$ cat src/rtl/fwd_pkg.sv
// Shared definitions for the forwarding/hazard unit: operand select codes,
// hazard FSM states and the supported load-latency range.
package fwd_pkg;

    localparam logic [1:0] FWD_RF    = 2'b00;
    localparam logic [1:0] FWD_EXMEM = 2'b10;
    localparam logic [1:0] FWD_MEMWB = 2'b01;

    localparam int LOAD_LAT_MIN = 1;
    localparam int LOAD_LAT_MAX = 7;
    localparam int HOLD_CW      = 3;

    typedef enum logic {
        IDLE = 1'b0,
        HOLD = 1'b1
    } hz_state_e;

endpackage

$ cat src/rtl/fwd_sel_slot.sv
// Operand forwarding select for one EX source slot; EX/MEM outranks MEM/WB.
module fwd_sel_slot
    import fwd_pkg::*;
#(
    parameter int REG_AW = 5
) (
    input  logic [REG_AW-1:0] rs_i,
    input  logic [REG_AW-1:0] mem_rd_i,
    input  logic              mem_regwrite_i,
    input  logic [REG_AW-1:0] wb_rd_i,
    input  logic              wb_regwrite_i,
    output logic [1:0]        sel_o
);

    // A non-zero rs that matches rd implies rd is non-zero too.
    always_comb begin
        sel_o = FWD_RF;
        if (rs_i != '0) begin
            if (mem_regwrite_i && (mem_rd_i == rs_i)) begin
                sel_o = FWD_EXMEM;
            end else if (wb_regwrite_i && (wb_rd_i == rs_i)) begin
                sel_o = FWD_MEMWB;
            end
        end
    end

endmodule

$ cat src/rtl/fwd_hazard_unit.sv
// Forwarding selects for EX plus load-use stall/bubble control.
// Define FWD_STATS_EN to add saturating stall_cycles / fwd_events counters.
module fwd_hazard_unit
    import fwd_pkg::*;
#(
    parameter int REG_AW   = 5,
    parameter int NUM_SRC  = 2,
    parameter int LOAD_LAT = 1,
    parameter int CNT_W    = 16
) (
    input  logic                      clk,
    input  logic                      rst,
    input  logic [NUM_SRC*REG_AW-1:0] id_rs,
    input  logic                      id_valid,
    input  logic [NUM_SRC*REG_AW-1:0] ex_rs,
    input  logic [REG_AW-1:0]         ex_rd,
    input  logic                      ex_regwrite,
    input  logic                      ex_memread,
    input  logic [REG_AW-1:0]         mem_rd,
    input  logic                      mem_regwrite,
    input  logic [REG_AW-1:0]         wb_rd,
    input  logic                      wb_regwrite,
    input  logic                      flush,
    output logic [NUM_SRC*2-1:0]      fwd_sel,
    output logic                      stall,
    output logic                      bubble
`ifdef FWD_STATS_EN
    ,
    output logic [CNT_W-1:0]          stall_cycles,
    output logic [CNT_W-1:0]          fwd_events
`endif
);

    localparam int LAT = (LOAD_LAT < LOAD_LAT_MIN) ? LOAD_LAT_MIN :
                         (LOAD_LAT > LOAD_LAT_MAX) ? LOAD_LAT_MAX : LOAD_LAT;
    // The IDLE cycle and the final HOLD cycle are both stall cycles.
    localparam logic [HOLD_CW-1:0] HOLD_INIT = (LAT > 1) ? HOLD_CW'(LAT - 2) : '0;

    logic [NUM_SRC-1:0][1:0] sel;

    for (genvar k = 0; k < NUM_SRC; k++) begin : g_slot
        fwd_sel_slot #(.REG_AW(REG_AW)) u_slot (
            .rs_i          (ex_rs[k*REG_AW +: REG_AW]),
            .mem_rd_i      (mem_rd),
            .mem_regwrite_i(mem_regwrite),
            .wb_rd_i       (wb_rd),
            .wb_regwrite_i (wb_regwrite),
            .sel_o         (sel[k])
        );
    end

    assign fwd_sel = sel;

    logic rd_hit;
    logic lu;

    always_comb begin
        rd_hit = 1'b0;
        for (int k = 0; k < NUM_SRC; k++) begin
            if (id_rs[k*REG_AW +: REG_AW] == ex_rd) rd_hit = 1'b1;
        end
    end

    assign lu = id_valid & ex_memread & ex_regwrite & (ex_rd != '0) & rd_hit;

    hz_state_e           state_q, state_d;
    logic [HOLD_CW-1:0]  hold_cnt_q, hold_cnt_d;

    always_ff @(posedge clk or posedge rst) begin
        if (rst) begin
            state_q    <= IDLE;
            hold_cnt_q <= '0;
        end else begin
            state_q    <= state_d;
            hold_cnt_q <= hold_cnt_d;
        end
    end

    always_comb begin
        state_d    = state_q;
        hold_cnt_d = hold_cnt_q;
        stall      = 1'b0;
        bubble     = 1'b0;
        if (flush) begin
            bubble     = 1'b1;
            state_d    = IDLE;
            hold_cnt_d = '0;
        end else begin
            case (state_q)
                IDLE: begin
                    if (lu) begin
                        stall  = 1'b1;
                        bubble = 1'b1;
                        if (LAT > 1) begin
                            state_d    = HOLD;
                            hold_cnt_d = HOLD_INIT;
                        end
                    end
                end
                HOLD: begin
                    stall  = 1'b1;
                    bubble = 1'b1;
                    if (hold_cnt_q == '0) state_d = IDLE;
                    else                  hold_cnt_d = hold_cnt_q - 1'b1;
                end
                default: begin
                    state_d    = IDLE;
                    hold_cnt_d = '0;
                end
            endcase
        end
        // Outputs drop with reset immediately, not just at the next edge.
        if (rst) begin
            stall  = 1'b0;
            bubble = 1'b0;
        end
    end

`ifdef FWD_STATS_EN
    logic [CNT_W-1:0] stall_cnt_q, fwd_cnt_q;

    always_ff @(posedge clk or posedge rst) begin
        if (rst) begin
            stall_cnt_q <= '0;
            fwd_cnt_q   <= '0;
        end else begin
            if (stall && (stall_cnt_q != '1)) stall_cnt_q <= stall_cnt_q + CNT_W'(1);
            if ((|fwd_sel) && (fwd_cnt_q != '1)) fwd_cnt_q <= fwd_cnt_q + CNT_W'(1);
        end
    end

    assign stall_cycles = stall_cnt_q;
    assign fwd_events   = fwd_cnt_q;
`endif

endmodule

$ cat config.mk
export PLATFORM = asap7
export DESIGN_NAME = fwd_hazard_unit
export DESIGN_NICKNAME = d
export VERILOG_FILES = /design/src/rtl/fwd_pkg.sv /design/src/rtl/fwd_sel_slot.sv /design/src/rtl/fwd_hazard_unit.sv
export SDC_FILE = /design/constraint.sdc
export NUM_CORES = 1
export LEC_CHECK = 0
export ABC_AREA = 0
export BUFFER_PORTS_ARGS = -buffer_cell BUFx2_ASAP7_75t_R
export CORE_ASPECT_RATIO = 1.25
export CORE_UTILIZATION = 40
export CORNER = WC
export CTS_CLUSTER_DIAMETER = 10
export DETAILED_ROUTE_END_ITERATION = 7
export PLACE_DENSITY = 0.77
export SLEW_MARGIN = 20
export SYNTH_ARGS = -nofsm -noshare
export SYNTH_HDL_FRONTEND = slang
export SYNTH_HIERARCHICAL = 1
export SYNTH_MINIMUM_KEEP_SIZE = 0
export SYNTH_SLANG_ARGS = --single-unit
$ cat constraint.sdc
# times in ps, capacitances in fF
create_clock -name clk -period 230 [get_ports clk]
set_input_delay 23 -clock clk [delete_from_list [all_inputs] [get_ports clk]]
set_output_delay 23 -clock clk [all_outputs]
set_load 5 [all_outputs]
==> results.json, run 1 <==
{
  "cts_buffer_depth": 2,
  "hp-class": "in -> async",
  "synth.most_common_cell": "XNOR2x1",
  "viasPerCell": 5.41,
  "drcViolationCount": 0,
  "max_slew.worst_pin.slew_ps": 65.4,
  "slew_headroom_pct": 79.5,
  "synth_cells": 73,
  "via_count": 947,
  "cp_max_fo": 3,
  "async_reset_ff_share_pct": 100,
  "yosysTopAreaCell": "XNOR2x1",
  "ys_warn_count": 34,
  "rsz0062_at_grt": "yes",
  "antenna_cells": 0,
  "post-route-min-period_ps": 279,
  "setup_viol": 10,
  "cts.clk_slew.worst_paths_ps": 14,
  "timing.final.ws_setup_ps": -49.3,
  "r2r_end": "hold_cnt_q[2]",
  "p_per_area_mw_per_mm2": 3940,
  "timing.max_cap.violations": 0,
  "min_period_over_period_pct": 121,
  "grt_pass1_vias": 1005,
  "grt_first_pass_wirelength_um": 506,
  "power_uw": 77.5,
  "path_class": "reg -> out",
  "fin_cells": 175,
  "fin_nets": 180,
  "track_usage_pct": 8.26,
  "critPathCaptureType": "output pin",
  "ios": 49,
  "cts_buffers": 3,
  "cp.arrival_ps": 256,
  "ctsRootBufferMaster": "BUFx2",
  "routedWlPerCell_um": 1.86,
  "violations": "setup timing",
  "drtIter0Drc": 13,
  "die-height_um": 7.70,
  "status": "finished, violations left",
  "required_ps": 207,
  "fill_cells": 85,
  "cts_tree": "done",
  "area_growth_pct": 89.7,
  "hold_viol": 0,
  "ant_nets": 0,
  "syn_area_per_cell_um2": 0.142,
  "fp.dieW_um": 6.56,
  "synth-seq-cells": 4,
  "grt_max_degree": 7,
  "rows": 20,
  "max_freq_ghz": 3.58,
  "reg2reg_slack_ps": -46,
  "gp_congestion": 0.535,
  "startpoint_type": "flip-flop",
  "first_pass_iters": 2,
  "cts_sinks": 4,
  "netlist-cell-type-count": 21,
  "port_buffers": 48,
  "yosys-top-cells-count": "16 x XNOR2x1, 14 x XNOR2x2, 6 x INVx1",
  "dp_hpwl_um": 233,
  "wl_um": 325,
  "synthFlopType": "DFFASRHQNx1",
  "synth.cell_area_um2": 10.4,
  "overflow": 0,
  "leakage_nw": 280,
  "h-tree-depth": 1,
  "rr_worst_depth": 5,
  "seq_area_frac_synth_pct": 14.6,
  "core_area_um2": 24.2,
  "dp_cells": 168,
  "hold_ws_ps": 6.25,
  "skew_ps": 2.15,
  "drv_slew": 0,
  "die-area_um2": 50.4,
  "drive_gt1_share_pct": 67.4,
  "r2r-start": "state_q",
  "ir_worst_vdd_uv": 2180,
  "synth_top_cell_area_share_pct": 27.0,
  "start_util_pct": 42.9,
  "synth.area.top_cells": "XNOR2x1 27%, XNOR2x2 22%, DFFASRHQNx1 15%",
  "clk_latency_ps": 50
}
-- critical path: stages (launching register included) --
cell,delay (ps)
DFFASRHQNx1,102
INVx2,20
OA211x2,51
BUFx6f,32
-- kinds of logic after synthesis --
logic type | count (synthesis) | share of synthesized area (%)
buffers and inverters | 8 | 4.63
DFF | 4 | 14.6
and+or+nand+nor | 23 | 24.6
other | 1 | 0.421
AOI/OAI and AO/OA | 7 | 7.16
xor gates and xnor gates | 30 | 48.6
-- repair_timing --
| item | in CTS | in global routing |
|---|---|---|
| resized for setup | 87 | 10 |
| setup endpoints to repair | 10 | 10 |
| hold buffers | 2 | 0 |
| setup buffers | 1 | 1 |
| endpoints found under the hold margin | 5 | 0 |
| pin swaps | 32 | 14 |
-- final cells by class --
class	instances	area (um^2)	area share (%)
Clock buffer	3	0.219	1.11
Inverter	7	0.350	1.78
Multi-Input combinational cell	60	8.72	44.3
Sequential cell	4	1.52	7.70
Tap cell	40	1.17	5.92
Tie cell	4	0.175	0.888
Timing Repair Buffer	57	7.55	38.3
-- routing by layer --
metal / global-route usage [%] / up-vias / wire, um
M7: 0 / - / 0
M6: 0 / 0 / 0
M5: 3.64 / 0 / 20
M4: 3.23 / 20 / 40
M3: 18.6 / 84 / 173
M2: 14.4 / 490 / 90
M1: - / 353 / -
-- through the flow --
step	instance area (um^2)	setup TNS, ps	worst slack [ps]	utilization [%]
after global routing	19.7	-361	-57.5	81.4
after CTS	19.1	-264	-47.0	78.9
after detailed placement	15.4	-337	-66.9	63.7
final	19.7	-306	-49.3	81.4
after global placement	15.4	-329	-65.3	63.7
after floorplan	10.5	-50.8	-17.9	-
-- placed cells by master, fill, tap and decap left out, drive strengths merged, types with 3 or more instances in the layout --
cell type	count
TIEHI	4
XNOR2	30
OR5	3
OA21	3
DFFASRHQN	4
BUF	60
AND5	4
AND4	7
INV	7
-- power breakdown --
part | leakage (nW) | total (mW) | switching (mW) | internal [mW]
combinational | 270 | 0.0527 | 0.0172 | 0.0353
sequential | 7.15 | 0.00873 | 0.0000000000000000213 | 0.00873
clock | 2.83 | 0.0161 | 0.00590 | 0.0102
-- state kept, by name (all words and copies together), names as in the netlist --
signal / cells
hold_cnt_q: 3
state_q: 1
-- worst max path at each step --
stage              from    end  slack (ps)
2_1_floorplan  ex_rd[4]  stall         -18
3_3_place_gp   ex_rd[3]  stall         -65
3_5_place_dp   ex_rd[1]  stall         -67
4_1_cts         state_q  stall         -47
5_1_grt         state_q  stall         -58
6_report        state_q  stall         -49
(Power assumes the default switching activity.)
==> run 2, diff against run 1 <==
--- a/config.mk
+++ b/config.mk
@@ -12,7 +12,8 @@
 export CORNER = WC
 export CTS_CLUSTER_DIAMETER = 10
 export DETAILED_ROUTE_END_ITERATION = 7
-export PLACE_DENSITY = 0.77
+export GPL_TIMING_DRIVEN = 0
+export PLACE_DENSITY_LB_ADDON = 0.05
 export SLEW_MARGIN = 20
 export SYNTH_ARGS = -nofsm -noshare
 export SYNTH_HDL_FRONTEND = slang
==> run 2 against run 1 <==
The flow still finishes with violations (setup timing). Die area is the same. Power shrank 2.2%. Clock skew is 0.44 ps higher. Setup slack lost 8.0 ps. Largest cell class unchanged.
==> results.json, run 2 (synthesis gave the netlist of run 1 again) <==
{
  "r2r-start": "state_q",
  "slew_headroom_pct": 80.8,
  "post-route-min-period_ps": 287,
  "cp_num_buf_inv": 2,
  "fin_tns_setup_ps": -322,
  "first_pass_iters": 3,
  "setup_viol": 10,
  "cp_max_fo": 3,
  "port_buffers": 48,
  "r2r_end": "hold_cnt_q[2]",
  "viasPerCell": 5.42,
  "drcViolationCount": 0,
  "ios": 49,
  "drv_slew": 0,
  "rows": 20,
  "track_usage_pct": 7.36,
  "violations": "setup timing",
  "fp.dieW_um": 6.56,
  "seqCellArea_um2": 1.52,
  "critPathMaxStageDelay_ps": 74,
  "leakage_nw": 279,
  "cp_cell_sequence": "BUFx3 -> OR5x1 -> AND4x1 -> OA21x2 -> OA211x2 -> BUFx6f",
  "hp-class": "in -> async",
  "min_period_over_period_pct": 125,
  "max_slew.worst_pin.slew_ps": 61.5,
  "core_area_um2": 24.2,
  "multiInputGateArea_um2": 8.37,
  "area_growth_pct": 86.2,
  "drt-m2-wl_um": 95,
  "grt_first_pass_wirelength_um": 471,
  "die-area_um2": 50.4,
  "antenna_cells": 0,
  "critPathCaptureType": "output pin",
  "p_per_area_mw_per_mm2": 3920,
  "routedWlPerCell_um": 1.61,
  "cpLargestDelayFamily": "simple AND/OR/NAND/NOR gates",
  "placed_cell_area_um2": 15.2,
  "dp_hpwl_um": 216,
  "top_regs": "hold_cnt_q: 3 flops, state_q: 1 flops",
  "cts.clk_slew.worst_paths_ps": 16,
  "hold_ws_ps": 4.66,
  "drtIter0Drc": 21,
  "status": "finished, violations left",
  "cp.arrival_ps": 264,
  "rr_worst_depth": 6,
  "grt_max_degree": 7,
  "timing.max_cap.violations": 0,
  "utilization_pct": 79.9,
  "ant_nets": 0,
  "top_register": "hold_cnt_q",
  "wl_um": 284,
  "largest_reg_flops": 3,
  "overflow": 0,
  "cts_buffer_depth": 2,
  "reg2reg_slack_ps": -50,
  "skew_ps": 2.59,
  "drive_gt1_share_pct": 66.2,
  "path_class": "in -> out",
  "layout_common_cells": "27 x BUFx2, 16 x XNOR2x1, 14 x XNOR2x2, 14 x BUFx12f, 14 x BUFx3",
  "h-tree-depth": 1,
  "fin_nets": 181,
  "startpoint_type": "input port",
  "cts_sinks": 4,
  "rsz0062_at_grt": "yes",
  "m3_length_um": 136,
  "final_area_um2": 19.3,
  "required_ps": 207,
  "fill_cells": 108,
  "timing.final.ws_setup_ps": -57.4,
  "gp_congestion": 0.526,
  "start_util_pct": 42.9,
  "layout_commonest_cell": "BUFx2",
  "pre_cts_slack_ps": -92.6,
  "wl_m4_um": 32,
  "ctsRootBufferMaster": "BUFx2",
  "crit_slowest_cell": "OR5x1",
  "clk_latency_ps": 50,
  "die-height_um": 7.70,
  "hold_viol": 0,
  "grt_pass1_vias": 1038,
  "max_freq_ghz": 3.48,
  "ir_worst_vdd_uv": 2100,
  "cts_tree": "done",
  "cts_buffers": 3,
  "via_count": 954
}
==> run 2: cell count changes in the layout (fill, tap and decap cells not counted), sizes merged <==
cell  before  now
BUF       60   61
==> run 2: worst max-delay path by stage <==
| stage | startpoint | to | cells after the start |
|---|---|---|---|
| final | ex_rd[0] | stall | 6 |
| after global routing | state_q | stall | 4 |
| after CTS | state_q | stall | 4 |
| after detailed placement | ex_rd[4] | stall | 7 |
| after global placement | ex_rd[1] | stall | 7 |
| after floorplan | ex_rd[4] | stall | 5 |
==> run 2: worst register-to-register path: stages, from the launching register on <==
cell         delay (ps)
DFFASRHQNx1          88
BUFx3                35
INVx3                10
BUFx3                27
AND3x1               30
OR3x1                46
INVx1                14
==> run 2: final cells by class <==
class | instances | area share, %
Clock buffer | 3 | 1.13
Inverter | 7 | 1.89
Multi-Input combinational cell | 60 | 43.3
Sequential cell | 4 | 7.84
Tap cell | 40 | 6.03
Tie cell | 4 | 0.905
Timing Repair Buffer | 58 | 38.9
==> run 2: per-layer routing <==
| metal | vias to the layer above | GRT usage (%) | part of all wire [%] |
|---|---|---|---|
| M6 | 0 | 0 | 0 |
| M3 | 82 | 15.0 | 48 |
| M2 | 488 | 14.2 | 33 |
| M7 | - | 0 | 0 |
| M4 | 23 | 3.23 | 11 |
| M5 | 0 | 3.38 | 6.7 |
| M1 | 361 | - | - |
==> run 2: through the flow <==
step | total power, mW | instances
floorplan | 0.0290 | 76
global placement | 0.0456 | 164
detailed placement | 0.0460 | 164
CTS | 0.0750 | 175
global route | 0.0791 | 176
finish | 0.0758 | 176
==> run 2: timing repair <==
action / in CTS / in global routing
setup endpoints to repair: 10 / 10
endpoints found under the hold margin: 5 / 0
pin swaps: 25 / 8
setup buffers: 7 / 1
gates resized for setup: 83 / 5
hold buffers: 2 / 0
==> run 2: power by group <==
group | total [mW] | internal [mW] | switching (mW)
Combinational | 0.0504 | 0.0343 | 0.0158
Clock | 0.0167 | 0.0102 | 0.00649
Sequential | 0.00872 | 0.00872 | 0.0000000000000000207
==> run 3, diff against run 2 <==
--- a/config.mk
+++ b/config.mk
@@ -8,12 +8,14 @@
 export ABC_AREA = 0
 export BUFFER_PORTS_ARGS = -buffer_cell BUFx2_ASAP7_75t_R
 export CORE_ASPECT_RATIO = 1.25
+export CORE_MARGIN = 1
 export CORE_UTILIZATION = 40
 export CORNER = WC
 export CTS_CLUSTER_DIAMETER = 10
 export DETAILED_ROUTE_END_ITERATION = 7
 export GPL_TIMING_DRIVEN = 0
 export PLACE_DENSITY_LB_ADDON = 0.05
+export RECOVER_POWER = 50
 export SLEW_MARGIN = 20
 export SYNTH_ARGS = -nofsm -noshare
 export SYNTH_HDL_FRONTEND = slang
==> constraint.sdc (replaced) <==
# times in ps, capacitances in fF
create_clock -name clk -period 243 [get_ports clk]
set_input_delay 24.3 -clock clk [delete_from_list [all_inputs] [get_ports clk]]
set_output_delay 24.3 -clock clk [all_outputs]
set_load 5 [all_outputs]
==> run 3 against run 2 <==
Sequential power down 5.2%. Power down 5.3%. Largest power group unchanged. Utilization rose by 0.54 points. Via count fell by 3.4%. Global-route usage decreased by 0.76 points. The run still ends with setup timing unresolved. Largest cell class unchanged. Non-clock buffer count decreased by 5. Critical path type is now reg -> out. Clock-buffer cell count stayed put. Critical endpoint is now bubble.
==> results.json, run 3 (synthesis gave the netlist of run 1 again) <==
{
  "status": "finished, violations left",
  "violations": "setup timing",
  "gp_congestion": 0.528,
  "max_slew.worst_pin.slew_ps": 72.0,
  "p_per_area_mw_per_mm2": 3690,
  "skew_ps": 2.16,
  "pre_cts_slack_ps": -79.6,
  "rr_worst_depth": 5,
  "setup_viol": 9,
  "fin_tns_setup_ps": -156,
  "hold_ws_ps": 8.99,
  "r2r_end": "hold_cnt_q[1]",
  "fin_nets": 176,
  "drcViolationCount": 0,
  "antenna_cells": 0,
  "layout_common_cells": "20 x BUFx2, 16 x XNOR2x1, 15 x BUFx12f",
  "min_period_over_period_pct": 120,
  "start_util_pct": 42.9,
  "max_freq_ghz": 3.44,
  "power_uw": 71.9,
  "hp-class": "in -> async",
  "die-area_um2": 50.4,
  "post-route-min-period_ps": 291,
  "rsz0062_at_grt": "yes",
  "wl_m4_um": 27,
  "leakage_nw": 288,
  "cp-startpoint": "state_q",
  "cts_sinks": 4,
  "cp_max_fo": 2,
  "dp_hpwl_um": 214,
  "routedWlPerCell_um": 1.54,
  "clk_latency_ps": 49,
  "drive_gt1_share_pct": 64.1,
  "top_regs": "hold_cnt_q: 3 flops, state_q: 1 flops",
  "die-height_um": 7.70,
  "largest_reg_flops": 3,
  "drt-m2-wl_um": 76,
  "ir_worst_vdd_uv": 2470,
  "first_pass_iters": 2,
  "m4_usage_pct": 2.80,
  "wl_um": 264,
  "via_count": 922,
  "top_register": "hold_cnt_q",
  "grt_max_degree": 7,
  "path_class": "reg -> out",
  "grt_use_m2_pct": 11.7,
  "cts.clk_slew.worst_paths_ps": 14,
  "required_ps": 219,
  "drv_slew": 0,
  "drtIter0Drc": 11,
  "critPathCaptureType": "output pin",
  "viasPerCell": 5.39,
  "layout_commonest_cell": "BUFx2",
  "grt_pass1_vias": 1040,
  "final_area_um2": 19.5,
  "track_usage_pct": 6.60,
  "timing.final.ws_setup_ps": -48.1,
  "r2r-start": "state_q",
  "startpoint_type": "flip-flop",
  "timing.max_cap.violations": 0,
  "cts_buffers": 3,
  "fill_cells": 114,
  "grt_use_m3_pct": 13.2,
  "core_area_um2": 24.2,
  "overflow": 0,
  "ios": 49,
  "cp.arrival_ps": 267,
  "utilization_pct": 80.4,
  "port_buffers": 48,
  "slew_headroom_pct": 77.5,
  "cts_buffer_depth": 2,
  "grt.busiest_layer": "M3",
  "reg2reg_slack_ps": -21,
  "grt_first_pass_wirelength_um": 425,
  "hold_viol": 0,
  "ant_nets": 0,
  "ctsRootBufferMaster": "BUFx2",
  "fin_cells": 171,
  "rows": 20,
  "m3_length_um": 132,
  "dp_cells": 164,
  "area_growth_pct": 87.5,
  "fp.dieW_um": 6.56,
  "cts_tree": "done",
  "placed_cell_area_um2": 15.2,
  "h-tree-depth": 1
}
==> run 3: how the worst max path moves through the flow <==
stage,to,slack (ps),cells after the start
3_5_place_dp,stall,-80,7
2_1_floorplan,stall,-7,5
6_report,bubble,-48,4
4_1_cts,bubble,-49,4
5_1_grt,bubble,-56,4
3_3_place_gp,stall,-81,7
==> run 3: layer usage <==
layer / share of wire [%] / vias to the layer above
M3: 50 / 71
M6: 0 / 0
M7: 0 / -
M4: 10 / 28
M1: - / 348
M2: 29 / 475
M5: 10 / 0
==> run 3: cell type report <==
type / count / area, um^2 / area share [%]
clock buffers: 3 / 0.219 / 1.12
inverters: 7 / 0.350 / 1.80
multi-input cells: 60 / 8.35 / 42.9
flip-flops and latches: 4 / 1.52 / 7.79
well taps: 40 / 1.17 / 5.99
tie cells: 4 / 0.175 / 0.899
repair buffers: 53 / 7.68 / 39.5
==> run 3: critical path, stage by stage (launching register included) <==
cell	delay, ps
DFFASRHQNx1	99
BUFx3	41
NAND2x1	15
OA21x2	34
BUFx6f	28
==> run 3: repair_timing <==
item,CTS,global route
endpoints found under the setup margin,9,10
resized for setup,87,16
pin swaps,27,16
hold buffers,2,0
setup buffers,3,0
endpoints found under the hold margin,5,0
==> run 3: report_power, final <==
part | leakage (nW) | switching, mW | internal (mW)
logic | 278 | 0.0147 | 0.0335
registers | 7.15 | 0.0000000000000000227 | 0.00826
clock network | 2.83 | 0.00543 | 0.00964
total | 288 | 0.0202 | 0.0514
